--- src/rtl/uart_pkg.sv ---
// Shared types and constants for the UART transmit-side blocks.
package uart_pkg;

   localparam int UART_BYTE_W      = 8;
   localparam int ARB_BUSY_TIMEOUT = 4;

   typedef enum logic [2:0] {
      S_IDLE,
      S_LAUNCH,
      S_WAIT_BUSY,
      S_WAIT_DONE,
      S_GUARD
   } uart_arb_state_t;

endpackage

--- src/rtl/rr_pick.sv ---
// Combinational round-robin selector: grants the first asserted request found
// searching upward from the pointer, wrapping past the top requester.
module rr_pick #(
   parameter int NUM_REQ = 4,
   parameter int ID_W    = $clog2(NUM_REQ)
) (
   input  logic [NUM_REQ-1:0] request,
   input  logic [ID_W-1:0]    pointer,
   input  logic               enable,
   output logic [NUM_REQ-1:0] grant,
   output logic [ID_W-1:0]    index,
   output logic               found
);

   localparam logic [ID_W:0] REQ_COUNT = (ID_W+1)'(NUM_REQ);

   logic [ID_W:0]   sum;
   logic [ID_W-1:0] cand;

   // One extra bit on the sum lets the wrap be a single conditional subtract,
   // which also works when NUM_REQ is not a power of two.
   always_comb begin
      grant = '0;
      index = '0;
      found = 1'b0;
      sum   = '0;
      cand  = '0;
      for (int k = 0; k < NUM_REQ; k++) begin
         sum = {1'b0, pointer} + (ID_W+1)'(k);
         if (sum >= REQ_COUNT) begin
            sum = sum - REQ_COUNT;
         end
         cand = sum[ID_W-1:0];
         if (enable && !found && request[cand]) begin
            found       = 1'b1;
            grant[cand] = 1'b1;
            index       = cand;
         end
      end
   end

endmodule

--- src/rtl/uart_tx_arbiter.sv ---
// Shares one UART transmitter among several byte-stream requesters in round-robin
// order, following the transmitter busy flag and holding an optional guard gap.
module uart_tx_arbiter
   import uart_pkg::*;
#(
   parameter int NUM_REQ      = 4,
   parameter int GUARD_CYCLES = 0,
   parameter int ID_W         = $clog2(NUM_REQ)
) (
   input  logic                           Clock,
   input  logic                           Reset,
   input  logic                           Enable,
   input  logic [NUM_REQ-1:0]             ReqValid,
   input  logic [NUM_REQ*UART_BYTE_W-1:0] ReqData,
   output logic [NUM_REQ-1:0]             ReqReady,
   output logic                           TxStart,
   output logic [UART_BYTE_W-1:0]         TxData,
   input  logic                           TxBusy,
   output logic [ID_W-1:0]                GrantId,
   output logic                           Active
);

   localparam int                 TIMER_W    = $clog2(ARB_BUSY_TIMEOUT);
   localparam logic [TIMER_W-1:0] TIMER_LAST = TIMER_W'(ARB_BUSY_TIMEOUT - 1);
   localparam logic [7:0]         GUARD_LOAD = 8'((GUARD_CYCLES > 0) ? GUARD_CYCLES - 1 : 0);
   localparam logic [ID_W-1:0]    LAST_ID    = ID_W'(NUM_REQ - 1);

   uart_arb_state_t        state;
   uart_arb_state_t        nextState;
   logic [ID_W-1:0]        pointer;
   logic [NUM_REQ-1:0]     pickGrant;
   logic [ID_W-1:0]        pickIndex;
   logic                   pickFound;
   logic                   pickEnable;
   logic [UART_BYTE_W-1:0] reqBytes [NUM_REQ];
   logic [TIMER_W-1:0]     busyTimer;
   logic                   busyTimeout;
   logic [7:0]             guardCnt;
   logic [UART_BYTE_W-1:0] txDataQ;
   logic [ID_W-1:0]        grantIdQ;
   logic                   activeQ;
   logic                   txStartComb;

   assign pickEnable = Enable && (state == S_IDLE);

   rr_pick #(
      .NUM_REQ (NUM_REQ),
      .ID_W    (ID_W)
   ) picker (
      .request (ReqValid),
      .pointer (pointer),
      .enable  (pickEnable),
      .grant   (pickGrant),
      .index   (pickIndex),
      .found   (pickFound)
   );

   always_comb begin
      for (int i = 0; i < NUM_REQ; i++) begin
         reqBytes[i] = ReqData[i*UART_BYTE_W +: UART_BYTE_W];
      end
   end

   always_ff @(posedge Clock or negedge Reset) begin
      if (!Reset) begin
         state <= S_IDLE;
      end else begin
         state <= nextState;
      end
   end

   // A transmitter that never raised busy was idle, so the strobe is simply
   // repeated on the last cycle of each wait window.
   always_comb begin
      nextState   = state;
      txStartComb = 1'b0;
      busyTimeout = 1'b0;
      unique case (state)
         S_IDLE: begin
            if (pickFound) begin
               nextState = S_LAUNCH;
            end
         end
         S_LAUNCH: begin
            txStartComb = 1'b1;
            nextState   = S_WAIT_BUSY;
         end
         S_WAIT_BUSY: begin
            if (TxBusy) begin
               nextState = S_WAIT_DONE;
            end else if (busyTimer == TIMER_LAST) begin
               txStartComb = 1'b1;
               busyTimeout = 1'b1;
            end
         end
         S_WAIT_DONE: begin
            if (!TxBusy) begin
               nextState = (GUARD_CYCLES == 0) ? S_IDLE : S_GUARD;
            end
         end
         S_GUARD: begin
            if (guardCnt == 8'd0) begin
               nextState = S_IDLE;
            end
         end
         default: begin
            nextState = S_IDLE;
         end
      endcase
   end

   always_ff @(posedge Clock or negedge Reset) begin
      if (!Reset) begin
         pointer   <= '0;
         txDataQ   <= '0;
         grantIdQ  <= '0;
         activeQ   <= 1'b0;
         busyTimer <= '0;
         guardCnt  <= 8'd0;
      end else begin
         activeQ <= (nextState != S_IDLE);

         if (pickFound) begin
            txDataQ  <= reqBytes[pickIndex];
            grantIdQ <= pickIndex;
            pointer  <= (pickIndex == LAST_ID) ? '0 : pickIndex + ID_W'(1);
         end

         if (state == S_WAIT_BUSY && !TxBusy && !busyTimeout) begin
            busyTimer <= busyTimer + TIMER_W'(1);
         end else begin
            busyTimer <= '0;
         end

         if (state == S_WAIT_DONE && !TxBusy) begin
            guardCnt <= GUARD_LOAD;
         end else if (state == S_GUARD && guardCnt != 8'd0) begin
            guardCnt <= guardCnt - 8'd1;
         end
      end
   end

   assign ReqReady = pickGrant;
   assign TxStart  = txStartComb;
   assign TxData   = txDataQ;
   assign GrantId  = grantIdQ;
   assign Active   = activeQ;

endmodule

--- config.mk ---
export PLATFORM = ihp-sg13g2
export DESIGN_NAME = uart_tx_arbiter
export DESIGN_NICKNAME = d
export VERILOG_FILES = /design/src/rtl/uart_pkg.sv /design/src/rtl/rr_pick.sv /design/src/rtl/uart_tx_arbiter.sv
export SDC_FILE = /design/constraint.sdc
export NUM_CORES = 1
export LEC_CHECK = 0
export BUFFER_PORTS_ARGS = -buffer_cell sg13g2_buf_4
export CAP_MARGIN = 20
export CORE_AREA = 22 22 101 96
export DETAILED_ROUTE_END_ITERATION = 7
export DIE_AREA = 0 0 123 118
export PLACE_DENSITY = 0.78
export RECOVER_POWER = 25
export SKIP_CTS_REPAIR_TIMING = 1
export SYNTH_ARGS = -nofsm -noshare
export SYNTH_HDL_FRONTEND = slang
export SYNTH_SLANG_ARGS = --single-unit
--- constraint.sdc ---
create_clock -name Clock -period 2.9 [get_ports Clock]
set_input_delay 0.435 -clock Clock [delete_from_list [all_inputs] [get_ports Clock]]
set_output_delay 0.435 -clock Clock [all_outputs]
set_load 0.01 [all_outputs]
==> impl_metrics.ini, run 1 <==
[outcome]
status = finished clean

[logic_synthesis]
yosysWarnings = 1
avgSynthCellArea_um2 = 16.6
synth_nets = 202
synth_seq_cells = 26
synth_cell_types = 26
ys_seq_area_frac = 0.474
syn_inst = 162
netlist_area_mm2 = 0.00269

[die]
io-pin-count = 56
die_area_mm2 = 0.0145
fp.dieH_um = 118
n_tap_cell = 0
initial_utilization = 0.475
num_rows = 19
die_width_um = 123
coreArea_mm2 = 0.00565

[sta]
hold_viol = 0
slew_headroom = 0.819
final.setup_skew_ns = 0.00528
post-route-min-period_ns = 1.76
setup_viol = 0
finalMaxSlewViolations = 0
max_freq_mhz = 568
drv_fanout = 0
rsz0062_at_grt = no
setup_tns_ns = 0
fin_hold_ws_ns = 0.291
worstMarginPinSlew_ns = 0.454
final.period_utilization = 0.608

[clocking]
clock_path_buffers = 2
clock_sinks = 26
cts_made_buffers = 5
clockRootBuffer = buf_4
clkTransAtPathRegs_ns = 0.05
htreeDepth = 2
cts_tree = built
insertion_delay_ns = 0.20

[routing]
drt-total-wl_um = 6140
detail_route.wl_per_cell_um = 26.8
via_per_inst = 5.81
drt_iter0_markers = 70
final_antenna_net_count = 0
first_pass_iters = 4
drc = 0
vias = 1331

[global_route]
grt-ovfl-total = 0
grt_pass1_vias = 1455
grt_pass1_wl_um = 9710
antenna_found_initial = 0
grt_max_degree = 9
grt_use_total = 0.0600

[setup_path]
crit_required_ns = 2.47
crit_path_start_kind = flop
worstPathMaxFanout = 7
path_class = flop to output port
critPathArrivalTime_ns = 1.33
crit_path_end_kind = output port
rr_worst_depth = 8

[pwr]
pwr_density_cell_mw_per_mm2 = 316
p_leak_uw = 0.151
irDropWorstVdd_mv = 2.33

[cells_and_area]
fill_cells = 316
drive_gt1_frac = 0.262
synthToLayoutAreaGrowth_pct = 33.2
final_common_cell = buf_4
antenna_cells = 0
final_cell_mix = 57 x buf_4, 26 x dfrbpq_1, 20 x nand2_1
nets = 269

[placement]
hpwl_um = 5140
place.port_buffers = 55
gp_congestion = 0.603

[min_path]
holdPathStages = 2
min_path_type = flop to flop

[run]
maxCapViolCount = 0
[worst max-delay path, cell delays in order, from the launching register on]
cell and delay [ns]:
dfrbpq_1 0.24, nor2_2 0.10, nand3b_1 0.17, nor3_1 0.35, and2_1 0.17, buf_4 0.09
[registers in the layout (all words and copies together) (netlist names)]
| name | count |
|---|---|
| busyTimer | 2 |
| GrantId | 2 |
| state | 3 |
| TxData | 8 |
| Active | 1 |
| guardCnt | 8 |
| pointer | 2 |
[synth_stat cells]
master | number | area [µm²]
and3_1 | 3 | 38.1
xnor2_1 | 5 | 72.6
nand2_1 | 20 | 145
nor4_2 | 1 | 21.8
xor2_1 | 1 | 14.5
a22oi_1 | 8 | 86.8
a221oi_1 | 1 | 14.5
buf_1 | 2 | 14.5
a21oi_1 | 9 | 81.6
o21ai_1 | 4 | 36.3
nand2b_1 | 10 | 90.7
mux2_1 | 15 | 272
buf_4 | 2 | 29.0
nand3b_1 | 3 | 38.1
buf_2 | 2 | 18.1
nor3_1 | 5 | 45.4
or3_1 | 1 | 12.7
nor2_2 | 2 | 21.8
nor2_1 | 15 | 109
dfrbpq_1 | 26 | 1270
nor2b_1 | 5 | 45.4
and2_1 | 1 | 9.07
nand3_1 | 3 | 27.2
a21o_1 | 5 | 63.5
nor4_1 | 6 | 65.3
inv_1 | 7 | 38.1
[worst paths after layout]
kind / start / end / slack (ns)
max: state[0] / ReqReady[3] / 1.14
min: TxData[1] / TxData[1] / 0.29
max reg2reg: pointer[1] / TxData[5] / 1.30
min reg2reg: TxData[1] / TxData[1] / 0.29
max in group asynchronous: Reset / guardCnt[7] / 1.71
min in group asynchronous: Reset / TxData[5] / 0.47
[per-layer routing]
| metal | up-vias | wire length (µm) | GRT usage | part of all wire |
|---|---|---|---|---|
| Metal1 | 717 | - | - | - |
| Metal2 | 587 | 3160 | 0.155 | 0.51 |
| Metal3 | 27 | 2830 | 0.0933 | 0.46 |
| Metal4 | 0 | 150 | 0 | 0.024 |
| Metal5 | - | 0 | 0 | 0 |
[final cells by class]
type | count | area [µm²] | area share
Clock buffer | 5 | 72.6 | 0.0203
Clock inverter | 2 | 10.9 | 0.00304
Inverter | 7 | 38.1 | 0.0106
Multi-Input combinational cell | 123 | 1310 | 0.367
Sequential cell | 26 | 1270 | 0.356
Timing Repair Buffer | 66 | 871 | 0.243
[cell families after synthesis]
kind of cell / Yosys count / synth area share
xor+xnor: 6 / 0.0324
mux: 15 / 0.101
simple gates: 75 / 0.249
buf+inv: 13 / 0.0372
flops: 26 / 0.474
compound gates: 27 / 0.105
[power by group]
part           switching [µW]  internal, µW
Clock                    76.4          65.8
Sequential               47.9           617
Combinational             145           177
[stage by stage]
stage / instance area, µm² / power (µW) / setup WS, ns / utilization / std cells
finish: 3580 / 1130 / 1.14 / 0.633 / 229
global route: 3580 / 1190 / 1.02 / 0.633 / 229
CTS: 3590 / 1140 / 1.13 / 0.634 / 229
detailed placement: 3500 / 1000 / 1.15 / 0.619 / 222
global placement: 3500 / 987 / 1.18 / 0.619 / 222
floorplan: 2690 / 828 / 1.43 / - / 162
Note: power is estimated with default switching activity, not from simulation.
==> run 2: changes to the inputs <==
==> constraint.sdc (replaced) <==
create_clock -name Clock -period 1.7 [get_ports Clock]
set_input_delay 0.255 -clock Clock [delete_from_list [all_inputs] [get_ports Clock]]
set_output_delay 0.255 -clock Clock [all_outputs]
set_load 0.01 [all_outputs]
==> impl_metrics.ini, run 2 (same netlist as run 1, synthesis figures left out) <==
[routing]
drc = 0
first_pass_iters = 4
vias = 1368
detail_route.wl_per_cell_um = 26.3
final_antenna_net_count = 0
drt-total-wl_um = 6140
drt_iter0_markers = 33
via_per_inst = 5.87

[die]
initial_utilization = 0.475
coreArea_mm2 = 0.00565
n_tap_cell = 0
num_rows = 19
fp.dieH_um = 118
die_width_um = 123
io-pin-count = 56
die_area_mm2 = 0.0145

[run]
maxCapViolCount = 0

[setup_path]
critPathCapture = TxData[6]
r2r-start = state[0]
crit_path_start_kind = flop
r2r-end = TxData[6]
crit_path_end_kind = flop
path_class = flop to flop
r2r_slack_ns = 0.24
rr_worst_depth = 8
critPathLaunch = state[0]
crit_required_ns = 1.77
worstPathMaxFanout = 7
critPathArrivalTime_ns = 1.53

[cells_and_area]
multi_input_area_mm2 = 0.00131
synthToLayoutAreaGrowth_pct = 35.6
drive_gt1_frac = 0.279
nets = 273
fill_cells = 284
fin_area_mm2 = 0.00364
antenna_cells = 0
seqCellArea_mm2 = 0.00127
final_common_cell = buf_4
final_cell_mix = 59 x buf_4, 26 x dfrbpq_1, 20 x nand2_1

[sta]
setup_viol = 0
rsz0062_at_grt = no
worstMarginPinSlew_ns = 0.450
post-route-min-period_ns = 1.46
hold_viol = 0
final.period_utilization = 0.858
slew_headroom = 0.820
max_freq_mhz = 686
setup_tns_ns = 0
drv_fanout = 0
finalMaxSlewViolations = 0
final.setup_skew_ns = 0.00182

[min_path]
min_path_type = primary input to flop

[global_route]
antenna_found_initial = 0
grt_use_total = 0.0600
grt_max_degree = 9
grt_pass1_wl_um = 9810
grt_pass1_vias = 1471
grt-ovfl-total = 0

[pwr]
swShare = 0.238
p_sw_uw = 463
p_leak_uw = 0.154
pwr_density_cell_mw_per_mm2 = 534
p_int_uw = 1480
irDropWorstVdd_mv = 6.45
clockPowerShare = 0.123
power_frac_seq = 0.584
power_frac_comb = 0.293

[clocking]
clkTransAtPathRegs_ns = 0.05
cts_tree = built
clock_sinks = 26
cts_made_buffers = 5
htreeDepth = 2
clockRootBuffer = buf_4
insertion_delay_ns = 0.19
clock_path_buffers = 2

[placement]
hpwl_um = 5200
gp_congestion = 0.606
dpl_cell_area_mm2 = 0.00356
place.port_buffers = 55

[outcome]
status = finished clean
[run 2: changes by cell type in the layout (fill, tap and decap cells not counted)]
cell | before | now
buf_1 | 12 | 13
buf_2 | 0 | 1
buf_4 | 57 | 59
buf_8 | 0 | 2
dlygate4sd2_1 | 2 | 0
[run 2: cell type report]
class	instances	area share
clock buffers	5	0.0199
inverters	7	0.0105
repair buffers	70	0.257
multi-input cells	123	0.360
clock inverters	2	0.00299
flip-flops and latches	26	0.350
[run 2: power by group through the flow]
stage / Clock, µW / Combinational (µW) / Sequential, µW
6_report: 240 / 570 / 1140
3_3_place_gp: 0 / 555 / 1140
5_1_grt: 270 / 630 / 1150
4_1_cts: 246 / 577 / 1140
3_5_place_dp: 0 / 578 / 1150
2_1_floorplan: 0 / 270 / 1140
[run 2: worst min-delay path by stage]
stage	start	endpoint	slack, ns	depth (start not counted)
final	TxBusy	state[0]	0.24	3
after global routing	TxBusy	state[0]	0.24	3
after CTS	TxBusy	state[0]	0.23	3
after detailed placement	TxData[3]	TxData[3]	0.28	2
after global placement	guardCnt[7]	guardCnt[7]	0.26	2
after floorplan	guardCnt[7]	guardCnt[7]	0.25	2
[run 2: metrics by stage]
step                worst slack [ns]  total power, µW  std cells  utilization  hold slack (ns)
global placement               0.224             1700        225        0.629            0.263
detailed placement             0.158             1720        225        0.629            0.280
floorplan                      0.502             1410        162            -            0.254
global route                   0.137             2050        233        0.644            0.236
CTS                           0.0465             1960        232        0.644            0.234
finish                         0.241             1950        233        0.644            0.240
[run 2: worst max-delay path: stages (launching register included)]
cell and delay, ns:
dfrbpq_1 0.23, nor2_2 0.10, nand3b_1 0.19, nor4_2 0.22, buf_2 0.17, buf_8 0.10
mux2_1 0.15, a22oi_1 0.08, nand3_1 0.09
[run 2: layer usage]
| metal | up-vias | GRT usage | wire, µm | part of all wire |
|---|---|---|---|---|
| Metal1 | 729 | - | - | - |
| Metal2 | 611 | 0.150 | 3150 | 0.51 |
| Metal3 | 28 | 0.0972 | 2840 | 0.46 |
| Metal4 | 0 | 0 | 143 | 0.023 |
| Metal5 | - | 0 | 0 | 0 |
==> run 3: changes to the inputs <==
--- a/config.mk
+++ b/config.mk
@@ -8,6 +8,7 @@
 export BUFFER_PORTS_ARGS = -buffer_cell sg13g2_buf_4
 export CAP_MARGIN = 20
 export CORE_AREA = 22 22 101 96
+export CTS_BUF_LIST = sg13g2_buf_16
 export DETAILED_ROUTE_END_ITERATION = 7
 export DIE_AREA = 0 0 123 118
 export PLACE_DENSITY = 0.78
==> impl_metrics.ini, run 3 (same netlist as run 1, synthesis figures left out) <==
[sta]
drv_fanout = 0
max_freq_mhz = 637
post-route-min-period_ns = 1.57
hold_viol = 0
final.period_utilization = 0.923
rsz0062_at_grt = no
setup_viol = 0
finalMaxSlewViolations = 0
slew_headroom = 0.821
final.setup_skew_ns = 0.00110
setup_tns_ns = 0
worstMarginPinSlew_ns = 0.449

[clocking]
clock_path_buffers = 2
clkTransAtPathRegs_ns = 0.02
cts_made_buffers = 5
clock_sinks = 26
htreeDepth = 2
cts_tree = built
clockRootBuffer = buf_16
insertion_delay_ns = 0.13

[global_route]
grt_pass1_vias = 1474
grt_max_degree = 9
grt_pass1_wl_um = 9940
grt-ovfl-total = 0
antenna_found_initial = 0
grt_use_total = 0.0609

[cells_and_area]
final_common_cell = buf_4
antenna_cells = 0
synthToLayoutAreaGrowth_pct = 41.0
final_cell_mix = 54 x buf_4, 26 x dfrbpq_1, 20 x nand2_1
nets = 272
fill_cells = 275
drive_gt1_frac = 0.276

[die]
n_tap_cell = 0
die_area_mm2 = 0.0145
coreArea_mm2 = 0.00565
die_width_um = 123
num_rows = 19
io-pin-count = 56
fp.dieH_um = 118
initial_utilization = 0.475

[routing]
final_antenna_net_count = 0
dr_wl_metal4_um = 177
detail_route.wl_per_cell_um = 26.4
drt_iter0_markers = 30
drc = 0
drt-total-wl_um = 6130
wl_metal2_um = 3170
vias = 1357
wl_metal3_um = 2780
via_per_inst = 5.85
first_pass_iters = 4

[pwr]
p_sw_uw = 508
clockPowerShare = 0.261
p_leak_uw = 0.149
p_int_uw = 1810
swShare = 0.219
power_frac_seq = 0.493
power_frac_comb = 0.245
pwr_density_cell_mw_per_mm2 = 611
irDropWorstVdd_mv = 6.48
power_uw = 2310

[placement]
gp_congestion = 0.606
place.port_buffers = 55
hpwl_um = 5200

[outcome]
status = finished clean

[setup_path]
worstPathMaxFanout = 7
crit_path_start_kind = flop
critPathArrivalTime_ns = 1.31
path_class = flop to output port
crit_required_ns = 1.44
crit_path_end_kind = output port

[min_path]
min_path_type = flop to flop

[run]
maxCapViolCount = 0
run 3: changes by cell type in the layout (fill, tap and decap cells not counted), sizes merged:
| cell | delta |
|---|---|
| buf | -1 |
run 3: per-stage QoR:
stage,instances,hold WS [ns],util,worst slack [ns],cell area [µm²]
after global placement,225,0.263,0.629,0.224,3560
after floorplan,162,0.254,-,0.502,2690
after global routing,232,0.303,0.670,0.0306,3790
final,232,0.281,0.670,0.130,3790
after detailed placement,225,0.280,0.629,0.158,3560
after CTS,232,0.287,0.671,0.114,3790
run 3: final timing paths:
| path | start | to | slack [ns] | cells after the start |
|---|---|---|---|---|
| worst max-delay path | state[0] | ReqReady[3] | 0.13 | 5 |
| worst max register to register | state[0] | TxData[6] | 0.15 | 7 |
| worst min-delay path | TxData[3] | TxData[3] | 0.28 | 2 |
| min in group asynchronous | Reset | TxData[5] | 0.41 | 1 |
| worst min register to register | TxData[3] | TxData[3] | 0.28 | 2 |
| max in group asynchronous | Reset | busyTimer[0] | 0.90 | 3 |
run 3: routing by layer:
layer   global-route usage  vias up  share of wire
Metal4                   0        0          0.029
Metal5                   0        -              0
Metal3              0.0967       36           0.45
Metal2               0.155      594           0.52
Metal1                   -      727              -
run 3: final cells by class:
type                            count  area (µm²)  share of cell area
Sequential cell                    26        1270               0.336
Multi-Input combinational cell    123        1310               0.346
Inverter                            7        38.1              0.0101
Clock buffer                        5         227              0.0599
Timing Repair Buffer               69         925               0.244
Clock inverter                      2        10.9             0.00287
run 3: power groups by stage:
stage / clock [µW] / sequential, µW / combinational (µW)
after global placement: 0 / 1140 / 555
after global routing: 637 / 1160 / 629
after floorplan: 0 / 1140 / 270
after CTS: 614 / 1140 / 578
after detailed placement: 0 / 1150 / 578
final: 605 / 1140 / 568
run 3: critical path, cell delays in order, from the launching register on:
cell and delay (ns):
dfrbpq_1 0.22, nor2_2 0.10, nand3b_1 0.19, nor4_2 0.40
and2_1 0.17, buf_4 0.10
